===== src/rtl/rv_mc_pkg.sv =====
`default_nettype none
// ============================================================================
// Module   : rv_mc_pkg
// Purpose  : Shared definitions for the multi-cycle RV32I control path.
//            Holds the main FSM state type, the base opcodes handled by the
//            controller and the datapath mux / ALUOp encodings. The ALUOp
//            encodings are also used by the ALU decoder, so they must not
//            change independently of it.
// Revision : 1.0 - initial release
// ============================================================================
package rv_mc_pkg;

    // Main control FSM states (4-bit encoding exposed on state_dbg).
    // Encodings 12..15 are unused and recover to S_FETCH.
    typedef enum logic [3:0] {
        S_FETCH    = 4'd0,
        S_DECODE   = 4'd1,
        S_MEMADR   = 4'd2,
        S_MEMREAD  = 4'd3,
        S_MEMWB    = 4'd4,
        S_MEMWRITE = 4'd5,
        S_EXECR    = 4'd6,
        S_EXECI    = 4'd7,
        S_ALUWB    = 4'd8,
        S_BEQ      = 4'd9,
        S_JAL      = 4'd10,
        S_TRAP     = 4'd11
    } state_t;

    // Base opcodes (instruction[6:0])
    localparam logic [6:0] c_op_load   = 7'b0000011;
    localparam logic [6:0] c_op_store  = 7'b0100011;
    localparam logic [6:0] c_op_rtype  = 7'b0110011;
    localparam logic [6:0] c_op_itype  = 7'b0010011;
    localparam logic [6:0] c_op_branch = 7'b1100011;
    localparam logic [6:0] c_op_jal    = 7'b1101111;

    // ALUOp, shared with the ALU decoder
    localparam logic [1:0] c_aluop_add   = 2'b00;
    localparam logic [1:0] c_aluop_sub   = 2'b01;
    localparam logic [1:0] c_aluop_funct = 2'b10;

    // Result mux select
    localparam logic [1:0] c_res_aluout    = 2'b00;
    localparam logic [1:0] c_res_rdata     = 2'b01;
    localparam logic [1:0] c_res_aluresult = 2'b10;

    // ALU A operand select
    localparam logic [1:0] c_srca_pc    = 2'b00;
    localparam logic [1:0] c_srca_oldpc = 2'b01;
    localparam logic [1:0] c_srca_rd1   = 2'b10;

    // ALU B operand select
    localparam logic [1:0] c_srcb_rd2  = 2'b00;
    localparam logic [1:0] c_srcb_imm  = 2'b01;
    localparam logic [1:0] c_srcb_four = 2'b10;

    // Memory address select
    localparam logic c_adr_pc     = 1'b0;
    localparam logic c_adr_aluout = 1'b1;

endpackage : rv_mc_pkg
`default_nettype wire


===== src/rtl/rv_multicycle_ctrl.sv =====
`default_nettype none
// ============================================================================
// Module   : rv_multicycle_ctrl
// Purpose  : Main control FSM of the multi-cycle RV32I core. Sequences the
//            shared ALU, the unified instruction/data memory port, the IR
//            and the register file for lw, sw, R-type, I-type ALU, beq and
//            jal. Memory phases stall on mem_ready.
// Params   : TRAP_HOLD  1 = illegal opcode parks in TRAP until reset,
//                       0 = TRAP lasts one cycle, then FETCH
// Ports    : clk, rst_n                 clock, async active-low reset
//            opcode, zero, mem_ready    IR opcode, ALU zero, memory handshake
//            pc_write, ir_write,        register enables
//            reg_write, mem_write
//            adr_src, result_src,       datapath mux selects
//            alu_src_a, alu_src_b
//            alu_op                     ALUOp to the ALU decoder
//            illegal, retire            trap flag, instruction-complete pulse
//            state_dbg                  current state encoding
// Revision : 1.0 - initial release
// ============================================================================
module rv_multicycle_ctrl
    import rv_mc_pkg::*;
#(
    parameter bit TRAP_HOLD = 1'b1
) (
    input  logic       clk,
    input  logic       rst_n,
    input  logic [6:0] opcode,
    input  logic       zero,
    input  logic       mem_ready,
    output logic       pc_write,
    output logic       adr_src,
    output logic       mem_write,
    output logic       ir_write,
    output logic [1:0] result_src,
    output logic [1:0] alu_src_a,
    output logic [1:0] alu_src_b,
    output logic [1:0] alu_op,
    output logic       reg_write,
    output logic       illegal,
    output logic       retire,
    output logic [3:0] state_dbg
);

    state_t r_state;
    state_t w_next_state;

    // Raw (pre-reset-gating) decode of the current state
    logic       w_pc_update;
    logic       w_branch;
    logic       w_ir_write;
    logic       w_mem_write;
    logic       w_reg_write;
    logic       w_illegal;
    logic       w_retire;
    logic       w_adr_src;
    logic [1:0] w_result_src;
    logic [1:0] w_alu_src_a;
    logic [1:0] w_alu_src_b;
    logic [1:0] w_alu_op;

    // ------------------------------------------------------------------
    // State register
    // ------------------------------------------------------------------
    always_ff @(posedge clk or negedge rst_n) begin
        if (!rst_n) begin
            r_state <= S_FETCH;
        end else begin
            r_state <= w_next_state;
        end
    end

    // ------------------------------------------------------------------
    // Next-state logic. opcode is only looked at in DECODE and MEMADR.
    // ------------------------------------------------------------------
    always_comb begin
        w_next_state = S_FETCH;
        case (r_state)
            S_FETCH:    w_next_state = mem_ready ? S_DECODE : S_FETCH;
            S_DECODE: begin
                case (opcode)
                    c_op_load,
                    c_op_store:  w_next_state = S_MEMADR;
                    c_op_rtype:  w_next_state = S_EXECR;
                    c_op_itype:  w_next_state = S_EXECI;
                    c_op_branch: w_next_state = S_BEQ;
                    c_op_jal:    w_next_state = S_JAL;
                    default:     w_next_state = S_TRAP;
                endcase
            end
            // Loads and stores differ only in opcode bit 5
            S_MEMADR:   w_next_state = opcode[5] ? S_MEMWRITE : S_MEMREAD;
            S_MEMREAD:  w_next_state = mem_ready ? S_MEMWB : S_MEMREAD;
            S_MEMWB:    w_next_state = S_FETCH;
            S_MEMWRITE: w_next_state = mem_ready ? S_FETCH : S_MEMWRITE;
            S_EXECR:    w_next_state = S_ALUWB;
            S_EXECI:    w_next_state = S_ALUWB;
            S_ALUWB:    w_next_state = S_FETCH;
            S_BEQ:      w_next_state = S_FETCH;
            S_JAL:      w_next_state = S_ALUWB;
            S_TRAP:     w_next_state = TRAP_HOLD ? S_TRAP : S_FETCH;
            default:    w_next_state = S_FETCH;
        endcase
    end

    // ------------------------------------------------------------------
    // Output decode. Everything is a function of the state; the only
    // input qualifiers are mem_ready (FETCH, MEMWRITE) and zero (BEQ).
    // ------------------------------------------------------------------
    always_comb begin
        w_pc_update  = 1'b0;
        w_branch     = 1'b0;
        w_ir_write   = 1'b0;
        w_mem_write  = 1'b0;
        w_reg_write  = 1'b0;
        w_illegal    = 1'b0;
        w_retire     = 1'b0;
        w_adr_src    = c_adr_pc;
        w_result_src = c_res_aluout;
        w_alu_src_a  = c_srca_pc;
        w_alu_src_b  = c_srcb_rd2;
        w_alu_op     = c_aluop_add;

        case (r_state)
            S_FETCH: begin
                // PC <= PC + 4 computed directly on ALUResult
                w_adr_src    = c_adr_pc;
                w_alu_src_a  = c_srca_pc;
                w_alu_src_b  = c_srcb_four;
                w_alu_op     = c_aluop_add;
                w_result_src = c_res_aluresult;
                w_ir_write   = mem_ready;
                w_pc_update  = mem_ready;
            end
            S_DECODE: begin
                // Speculative branch target OldPC + imm into ALUOut
                w_alu_src_a  = c_srca_oldpc;
                w_alu_src_b  = c_srcb_imm;
                w_alu_op     = c_aluop_add;
            end
            S_MEMADR: begin
                w_alu_src_a  = c_srca_rd1;
                w_alu_src_b  = c_srcb_imm;
                w_alu_op     = c_aluop_add;
            end
            S_MEMREAD: begin
                w_adr_src    = c_adr_aluout;
                w_result_src = c_res_aluout;
            end
            S_MEMWB: begin
                w_result_src = c_res_rdata;
                w_reg_write  = 1'b1;
                w_retire     = 1'b1;
            end
            S_MEMWRITE: begin
                // Request held through the accepting cycle
                w_adr_src    = c_adr_aluout;
                w_result_src = c_res_aluout;
                w_mem_write  = 1'b1;
                w_retire     = mem_ready;
            end
            S_EXECR: begin
                w_alu_src_a  = c_srca_rd1;
                w_alu_src_b  = c_srcb_rd2;
                w_alu_op     = c_aluop_funct;
            end
            S_EXECI: begin
                w_alu_src_a  = c_srca_rd1;
                w_alu_src_b  = c_srcb_imm;
                w_alu_op     = c_aluop_funct;
            end
            S_ALUWB: begin
                w_result_src = c_res_aluout;
                w_reg_write  = 1'b1;
                w_retire     = 1'b1;
            end
            S_BEQ: begin
                // Compare RD1 - RD2; PC takes ALUOut (target from DECODE)
                w_alu_src_a  = c_srca_rd1;
                w_alu_src_b  = c_srcb_rd2;
                w_alu_op     = c_aluop_sub;
                w_result_src = c_res_aluout;
                w_branch     = 1'b1;
                w_retire     = 1'b1;
            end
            S_JAL: begin
                // PC <= target (ALUOut) while ALU forms OldPC + 4 for rd
                w_alu_src_a  = c_srca_oldpc;
                w_alu_src_b  = c_srcb_four;
                w_alu_op     = c_aluop_add;
                w_result_src = c_res_aluout;
                w_pc_update  = 1'b1;
            end
            S_TRAP: begin
                w_illegal    = 1'b1;
            end
            default: begin
                // Unused encodings: all enables low, selects at 0
            end
        endcase
    end

    // ------------------------------------------------------------------
    // Outputs. Enables are masked by rst_n so they drop the moment reset
    // asserts, without waiting for the state register to settle.
    // ------------------------------------------------------------------
    assign pc_write   = rst_n & (w_pc_update | (w_branch & zero));
    assign ir_write   = rst_n & w_ir_write;
    assign mem_write  = rst_n & w_mem_write;
    assign reg_write  = rst_n & w_reg_write;
    assign illegal    = rst_n & w_illegal;
    assign retire     = rst_n & w_retire;

    assign adr_src    = w_adr_src;
    assign result_src = w_result_src;
    assign alu_src_a  = w_alu_src_a;
    assign alu_src_b  = w_alu_src_b;
    assign alu_op     = w_alu_op;
    assign state_dbg  = r_state;

endmodule : rv_multicycle_ctrl
`default_nettype wire

===== config.mk =====
export PLATFORM = asap7
export DESIGN_NAME = rv_multicycle_ctrl
export DESIGN_NICKNAME = d
export VERILOG_FILES = /design/src/rtl/rv_mc_pkg.sv /design/src/rtl/rv_multicycle_ctrl.sv
export SDC_FILE = /design/constraint.sdc
export NUM_CORES = 1
export LEC_CHECK = 0
export BUFFER_PORTS_ARGS = -buffer_cell BUFx4_ASAP7_75t_R
export CAP_MARGIN = 10
export CORE_UTILIZATION = 30
export CORNER = TC
export DETAILED_ROUTE_END_ITERATION = 8
export SYNTH_ARGS = -nofsm -noshare
export SYNTH_HDL_FRONTEND = slang
export SYNTH_SLANG_ARGS = --single-unit

===== constraint.sdc =====
# times in ps, capacitances in fF
create_clock -name clk -period 275 [get_ports clk]
set_input_delay 41.25 -clock clk [delete_from_list [all_inputs] [get_ports clk]]
set_output_delay 41.25 -clock clk [all_outputs]
set_load 3 [all_outputs]

==> results.ini, run 1 <==
[floorplan]
core-area_um2=27.1
die-height_um=7.36
die-area_um2=54.2
dieWidth_um=7.36
initial_utilization=0.318
fp-row-count=19
pin_count=30

[clock_tree]
clockRootBuffer=BUFx2
numCtsBuffers=3
clockBufferDepth=2
htree_levels=1
path_clk_slew_ps=11
cts_tree=built
clock_sinks=4
clock_latency_ps=35

[placement]
dp_hpwl_um=182
dpl-instance-area_um2=13.1
gp_congestion=0.457
io_buffers=29

[timing]
layout_min_cycle_time_ps=271
setup_viol=0
rsz0062_at_grt=true
finClkSkew_ps=2.00
tightest_slew_ps=46.4
slew_headroom=0.855
max_freq_mhz=3690
final_hold_viol_count=0
fin_crit_sh=0.987
finalSetupTns_ps=0
drv_slew=0

[grt]
grt_max_degree=11
gr-usage-all-layers=0.0556
grt_pass1_vias=876
grt_pass1_wl_um=376
grt-ovfl-total=0

[route]
wl_m2_um=80
drt_iter0_markers=23
route.m3.wl_um=115
drc=0
vias=928
routed_wl_um=237
dr.pass1.iters=2
vias_per_cell=5.56
routedWlPerCell_um=1.42
ant_nets=0
route.m4.wl_um=32

[power_and_ir_drop]
vdd_drop_max_mv=10.3
pwr-share-seq=0.094
p_switching_mw=0.151
p_comb_frac=0.857
p_clk_frac=0.049
p_leak_nw=14.6
p_per_area_nw_per_um2=25400
p_int_mw=0.218
p_sw_frac=0.409

[synth]
synth_top_flop_cell=DFFASRHQNx1
synth_top_area_frac=0.176
synth_area_per_cell_um2=0.108
post-synth-top-count-cell=AND3x1
ys_warn_count=1
synthTopCellsByCount=AND3x1, AND2x2, INVx1, OA21x2, AO21x1
synthTopCellsByArea=DFFASRHQNx1, AND3x1, AND2x2, OA21x2, OA211x2
seq_area_frac_synth=0.176
synth_top_area_cell=DFFASRHQNx1
syn_inst=80
syn_area_um2=8.63
synth_seq_cells=4
async_reset_ff_frac=1.00
synthDistinctLibCells=26

[status]
outcome=complete, no violations

[setup_path]
crit_type=reg -> out
r2r_start=state_dbg[2]
start_kind=register
cp.required_ps=234
arrival_ps=230
cp-end-kind=output pin
crit_fanout=5
ff2ff_path_depth=7
cp-startpoint=state_dbg[2]

[cells_and_area]
fill_cells=160
syn2layout_area_growth_pct=68.4
drive_gt1_frac=0.612
largest_reg_flops=4
fin_nets=142
antenna_cells=0
design_area_um2=14.5

[min_path]
min-delay-path-class=in -> async

[job]
drv_cap=0

power groups by stage:
stage / Clock (mW) / Sequential (mW) / Combinational, mW
after floorplan: 0 / 0.0369 / 0.190
after global placement: 0 / 0.0379 / 0.272
after detailed placement: 0 / 0.0379 / 0.272
after CTS: 0.0179 / 0.0341 / 0.295
after global routing: 0.0191 / 0.0355 / 0.328
final: 0.0179 / 0.0348 / 0.316
layer usage:
metal,track usage,vias up,share of wire
M7,0,-,0
M6,0,0,0
M5,0.0239,0,0.034
M4,0.0242,10,0.14
M3,0.109,68,0.49
M2,0.115,476,0.34
M1,-,374,-
critical path, cell delays in order, from the launching register on:
cell         delay [ps]
DFFASRHQNx1          67
BUFx3                29
AND2x2               22
OR2x2                20
AND4x1               30
BUFx4                27
repair_timing:
item	4_1_cts	5_1_grt
gates resized for setup	1	8
pin swaps	1	3
gates cloned	0	1
endpoints found under the setup margin	4	6
setup buffers	5	5
hold endpoints to repair	0	0
hold buffers	0	0
stage by stage:
step	std cells	setup slack [ps]	hold slack, ps	util	power (mW)
floorplan	83	37.9	20.1	-	0.227
CTS	161	0.217	4.75	0.511	0.347
detailed placement	153	28.3	42.8	0.481	0.309
finish	167	3.66	4.87	0.535	0.369
global placement	153	26.8	42.9	0.481	0.310
global route	167	-1.45	4.28	0.535	0.382
cells by family (layout without fill, tap and decap cells):
logic type	Yosys count	in the layout	share of synthesized area
xor+xnor	2	2	0.0389
compound gates	19	19	0.243
buf+inv	13	59	0.105
simple gates	41	41	0.432
other cells	1	4	0.00507
flops	4	4	0.176
area by class of cell:
class | count | area [µm²] | area share
sequential | 4 | 1.52 | 0.104
tie | 4 | 0.175 | 0.0120
inverter | 9 | 0.525 | 0.0361
timing repair buffer | 47 | 4.83 | 0.332
clock buffer | 3 | 0.219 | 0.0150
tap | 38 | 1.11 | 0.0762
multi-input combinational | 62 | 6.17 | 0.424
path summary, 6_finish.rpt:
kind	to	slack [ps]
worst max-delay path	reg_write	4
worst min-delay path	state_dbg[2]	5
worst max register to register	state_dbg[0]	30
worst min register to register	state_dbg[2]	108
max in group asynchronous	state_dbg[1]	254
min in group clk	state_dbg[2]	50
cell usage in the layout (no fill, tap or decap):
cell type    synthesis  layout
BUFx4                0      24
AND3x1              15      15
BUFx3                1      13
AND2x2              11      11
INVx1                6       6
OA21x2               6       6
AO21x1               5       5
BUFx4f               0       5
OA211x2              4       4
BUFx2                2       4
BUFx6f               1       4
DFFASRHQNx1          4       4
TIEHIx1              1       4
NAND2x1              3       3
NOR2x1               3       3
AND4x1               3       3
INVx2                2       2
OR3x1                2       2
AO32x1               2       2
INVx8                1       1
AND2x4               1       1
XOR2x1               1       1
AND4x2               1       1
OA31x2               1       1
OR4x1                1       1
XNOR2x2              1       1
OR2x2                1       1
AO22x1               1       1
(Power assumes the default switching activity.)
==> run 2, diff against run 1 <==
Settings changed: CELL_PAD_IN_SITES_DETAIL_PLACEMENT set to 0, CELL_PAD_IN_SITES_GLOBAL_PLACEMENT set to 1, PLACE_DENSITY_LB_ADDON set to 0.1.
==> results.ini, run 2 (synthesis gave the netlist of run 1 again) <==
[setup_path]
crit_buf_inv=2
crit_family=flip-flops
critPathMaxStageDelay_ps=79
crit_chain=INVx2 -> AND2x4 -> OA21x2 -> OA211x2 -> BUFx6f
crit_type=reg -> out
cp.required_ps=234
r2r_slack_ps=39
cp-end-kind=output pin
start_kind=register
arrival_ps=229
crit_path_top_delay_cell=DFFASRHQNx1
crit_fanout=6

[timing]
layout_min_cycle_time_ps=271
rsz0062_at_grt=true
tightest_slew_ps=62.3
max_freq_mhz=3700
fin_ws_ps=4.44
drv_slew=0
slew_headroom=0.805
setup_viol=0
finClkSkew_ps=1.61
final_hold_viol_count=0
fin_crit_sh=0.984

[floorplan]
initial_utilization=0.318
dieWidth_um=7.36
die-height_um=7.36
core-area_um2=27.1
die-area_um2=54.2
pin_count=30
fp-row-count=19

[power_and_ir_drop]
p_clk_frac=0.049
p_int_mw=0.213
p_per_area_nw_per_um2=25200
p_leak_nw=14.7
pwr-share-seq=0.102
p_sw_frac=0.412
p_switching_mw=0.149
vdd_drop_max_mv=10.1
power_mw=0.363
p_comb_frac=0.849

[placement]
dp_hpwl_um=186
placed_cells=153
gp_congestion=0.479
io_buffers=29
place_ws_ps=30.7

[route]
vias_per_cell=5.40
routed_wl_um=232
dr.pass1.iters=2
ant_nets=0
drc=0
route.m3.wl_um=116
route.m4.wl_um=27
wl_m2_um=82
drt_iter0_markers=6
routedWlPerCell_um=1.41
vias=886

[clock_tree]
numCtsBuffers=3
htree_levels=1
postCtsHoldBufs=0
cts_tree=built
path_clk_slew_ps=10
clock_sinks=4
clockRootBuffer=BUFx2
clockBufferDepth=2
clock_latency_ps=34

[cells_and_area]
fin_util=0.531
mostFrequentLayoutCell=BUFx4
antenna_cells=0
fill_cells=178
final_cell_mix=BUFx4, AND3x1, BUFx3
largest_reg_flops=4
drive_gt1_frac=0.603
syn2layout_area_growth_pct=66.9
fin_nets=139
final_cells=164

[min_path]
min-delay-path-class=in -> async

[grt]
grt_pass1_vias=868
grt-ovfl-total=0
grt_pass1_wl_um=371
gr-usage-all-layers=0.0552
grt_max_degree=11

[status]
outcome=complete, no violations

[job]
drv_cap=0

-- run 2: per-layer routing --
| layer | GRT usage | vias to the layer above | part of all wire |
|---|---|---|---|
| M1 | - | 368 | - |
| M2 | 0.0975 | 462 | 0.35 |
| M3 | 0.123 | 45 | 0.50 |
| M4 | 0.0314 | 11 | 0.12 |
| M5 | 0.0140 | 0 | 0.022 |
| M6 | 0 | 0 | 0 |
| M7 | 0 | - | 0 |
-- run 2: what timing repair did --
| action | CTS | global route |
|---|---|---|
| gates resized for setup | 2 | 11 |
| endpoints found under the setup margin | 9 | 8 |
| setup buffers | 5 | 3 |
| pin swaps | 0 | 3 |
-- run 2: cell type report --
type,count,area [µm²],share of cell area
Multi-Input combinational cell,62,6.23,0.432
Timing Repair Buffer,44,4.64,0.322
Sequential cell,4,1.52,0.105
Tap cell,38,1.11,0.0769
Inverter,9,0.525,0.0364
Clock buffer,3,0.219,0.0152
Tie cell,4,0.175,0.0121
-- run 2: stage by stage --
stage	TNS, ps	area, µm²	hold slack [ps]
detailed placement	0	13.1	43.7
CTS	0	13.8	5.88
floorplan	0	8.76	20.1
finish	0	14.4	6.09
global route	-5.22	14.4	4.60
global placement	0	13.1	43.6
-- run 2: power by group through the flow --
stage	registers, mW	logic, mW	clock network [mW]
4_1_cts	0.0369	0.290	0.0181
3_5_place_dp	0.0391	0.271	0
5_1_grt	0.0379	0.318	0.0195
3_3_place_gp	0.0389	0.272	0
6_report	0.0371	0.308	0.0177
2_1_floorplan	0.0369	0.190	0
-- run 2: path summary, 6_finish.rpt --
| path | end | start | cells after the start |
|---|---|---|---|
| max in group asynchronous | state_dbg[0] | rst_n | 1 |
| setup reg to reg | state_dbg[0] | state_dbg[1] | 6 |
| min in group clk | state_dbg[2] | opcode[4] | 3 |
| hold reg to reg | state_dbg[2] | state_dbg[3] | 2 |
| setup / recovery | pc_write | state_dbg[1] | 5 |
| hold / removal | state_dbg[1] | rst_n | 1 |
==> run 3, diff against run 2 <==
Settings changed: CTS_BUF_LIST set to BUFx8_ASAP7_75t_R.
==> results.ini, run 3 (synthesis gave the netlist of run 1 again) <==
[status]
outcome=complete, no violations

[power_and_ir_drop]
p_per_area_nw_per_um2=26900
p_leak_nw=15.6
power_mw=0.403
pwr-share-seq=0.092
p_sw_frac=0.387
p_comb_frac=0.798
p_int_mw=0.247
p_clk_frac=0.110
vdd_drop_max_mv=10.9
p_switching_mw=0.156

[setup_path]
crit_chain=BUFx3 -> AND3x1 -> AND2x2 -> OR3x1 -> BUFx6f
crit_type=reg -> out
start_kind=register
crit_fanout=5
cp-end-kind=output pin
critPathMaxStageDelay_ps=69
crit_path_top_delay_cell=DFFASRHQNx1
arrival_ps=233
crit_buf_inv=2
crit_family=simple AND/OR/NAND/NOR gates
cp.required_ps=234

[timing]
slew_headroom=0.824
holdWs_ps=0.564
final_hold_viol_count=0
tightest_slew_ps=56.4
fin_crit_sh=0.996
finClkSkew_ps=0.508
layout_min_cycle_time_ps=274
rsz0062_at_grt=true
drv_slew=0
finalSetupTns_ps=0
max_freq_mhz=3650
setup_viol=0

[floorplan]
fp-row-count=19
die-height_um=7.36
die-area_um2=54.2
core-area_um2=27.1
dieWidth_um=7.36
initial_utilization=0.318
pin_count=30

[cells_and_area]
fin_nets=143
fin_util=0.553
fill_cells=178
final_cells=168
largest_reg_flops=4
drive_gt1_frac=0.615
mostFrequentLayoutCell=BUFx4
antenna_cells=0
final_cell_mix=BUFx4, AND3x1, BUFx3
syn2layout_area_growth_pct=73.8

[placement]
gp_congestion=0.479
io_buffers=29
placed_cells=153
dp_hpwl_um=186

[clock_tree]
cts_tree=built
clockBufferDepth=2
path_clk_slew_ps=9
clock_latency_ps=40
numCtsBuffers=3
htree_levels=1
clockRootBuffer=BUFx8
clock_sinks=4

[route]
vias_per_cell=5.52
drt_iter0_markers=9
dr.pass1.iters=2
routedWlPerCell_um=1.46
vias=927
ant_nets=0
routed_wl_um=245
drc=0

[grt]
gr-usage-all-layers=0.0570
global_route.usage.m3=0.124
grt-ovfl-total=0
grt_max_degree=11
grt_pass1_vias=875
grt_pass1_wl_um=376
m2_usage=0.0975
use_m4=0.0362
grt.busiest_layer=M3

[job]
drv_cap=0

[min_path]
min-delay-path-class=in -> async

==> run 3: timing repair <==
action / in CTS / in global routing
cloned: 0 / 2
setup buffers: 5 / 5
setup endpoints to repair: 10 / 10
hold buffers: 0 / 0
resized for setup: 7 / 8
pin swaps: 2 / 5
==> run 3: power groups by stage <==
stage | sequential, mW | clock (mW) | combinational, mW
2_1_floorplan | 0.0369 | 0 | 0.190
3_3_place_gp | 0.0389 | 0 | 0.272
3_5_place_dp | 0.0391 | 0 | 0.271
4_1_cts | 0.0369 | 0.0450 | 0.293
5_1_grt | 0.0379 | 0.0466 | 0.332
6_report | 0.0371 | 0.0445 | 0.322
==> run 3: layout make-up <==
class	instances	area, µm²	share of cell area
clock buffers	3	0.525	0.0350
inverters	9	0.525	0.0350
multi-input cells	62	6.17	0.411
flip-flops and latches	4	1.52	0.101
well taps	38	1.11	0.0739
tie cells	4	0.175	0.0117
repair buffers	47	4.90	0.327
repair inverters	1	0.0875	0.00583
==> run 3: metal layers <==
layer / wire, µm / up-vias
M4: 28 / 14
M7: 0 / -
M5: 6 / 0
M2: 87 / 483
M6: 0 / 0
M1: - / 376
M3: 123 / 54
==> run 3: final timing paths <==
kind                              start           end  slack (ps)  cells after the start
setup / recovery           state_dbg[2]  alu_src_a[1]           1                      5
hold / removal                    rst_n  state_dbg[1]         0.6                      1
setup reg to reg           state_dbg[0]  state_dbg[2]          40                      6
hold reg to reg            state_dbg[3]  state_dbg[2]         109                      2
max in group asynchronous         rst_n  state_dbg[0]         261                      1
min in group clk              opcode[4]  state_dbg[2]          47                      3
==> run 3: per-stage QoR <==
step	setup WS (ps)	area, µm²
floorplan	37.9	8.76
global placement	32.5	13.1
detailed placement	30.7	13.1
CTS	-4.09	14.2
global route	-4.99	15.0
finish	1.08	15.0
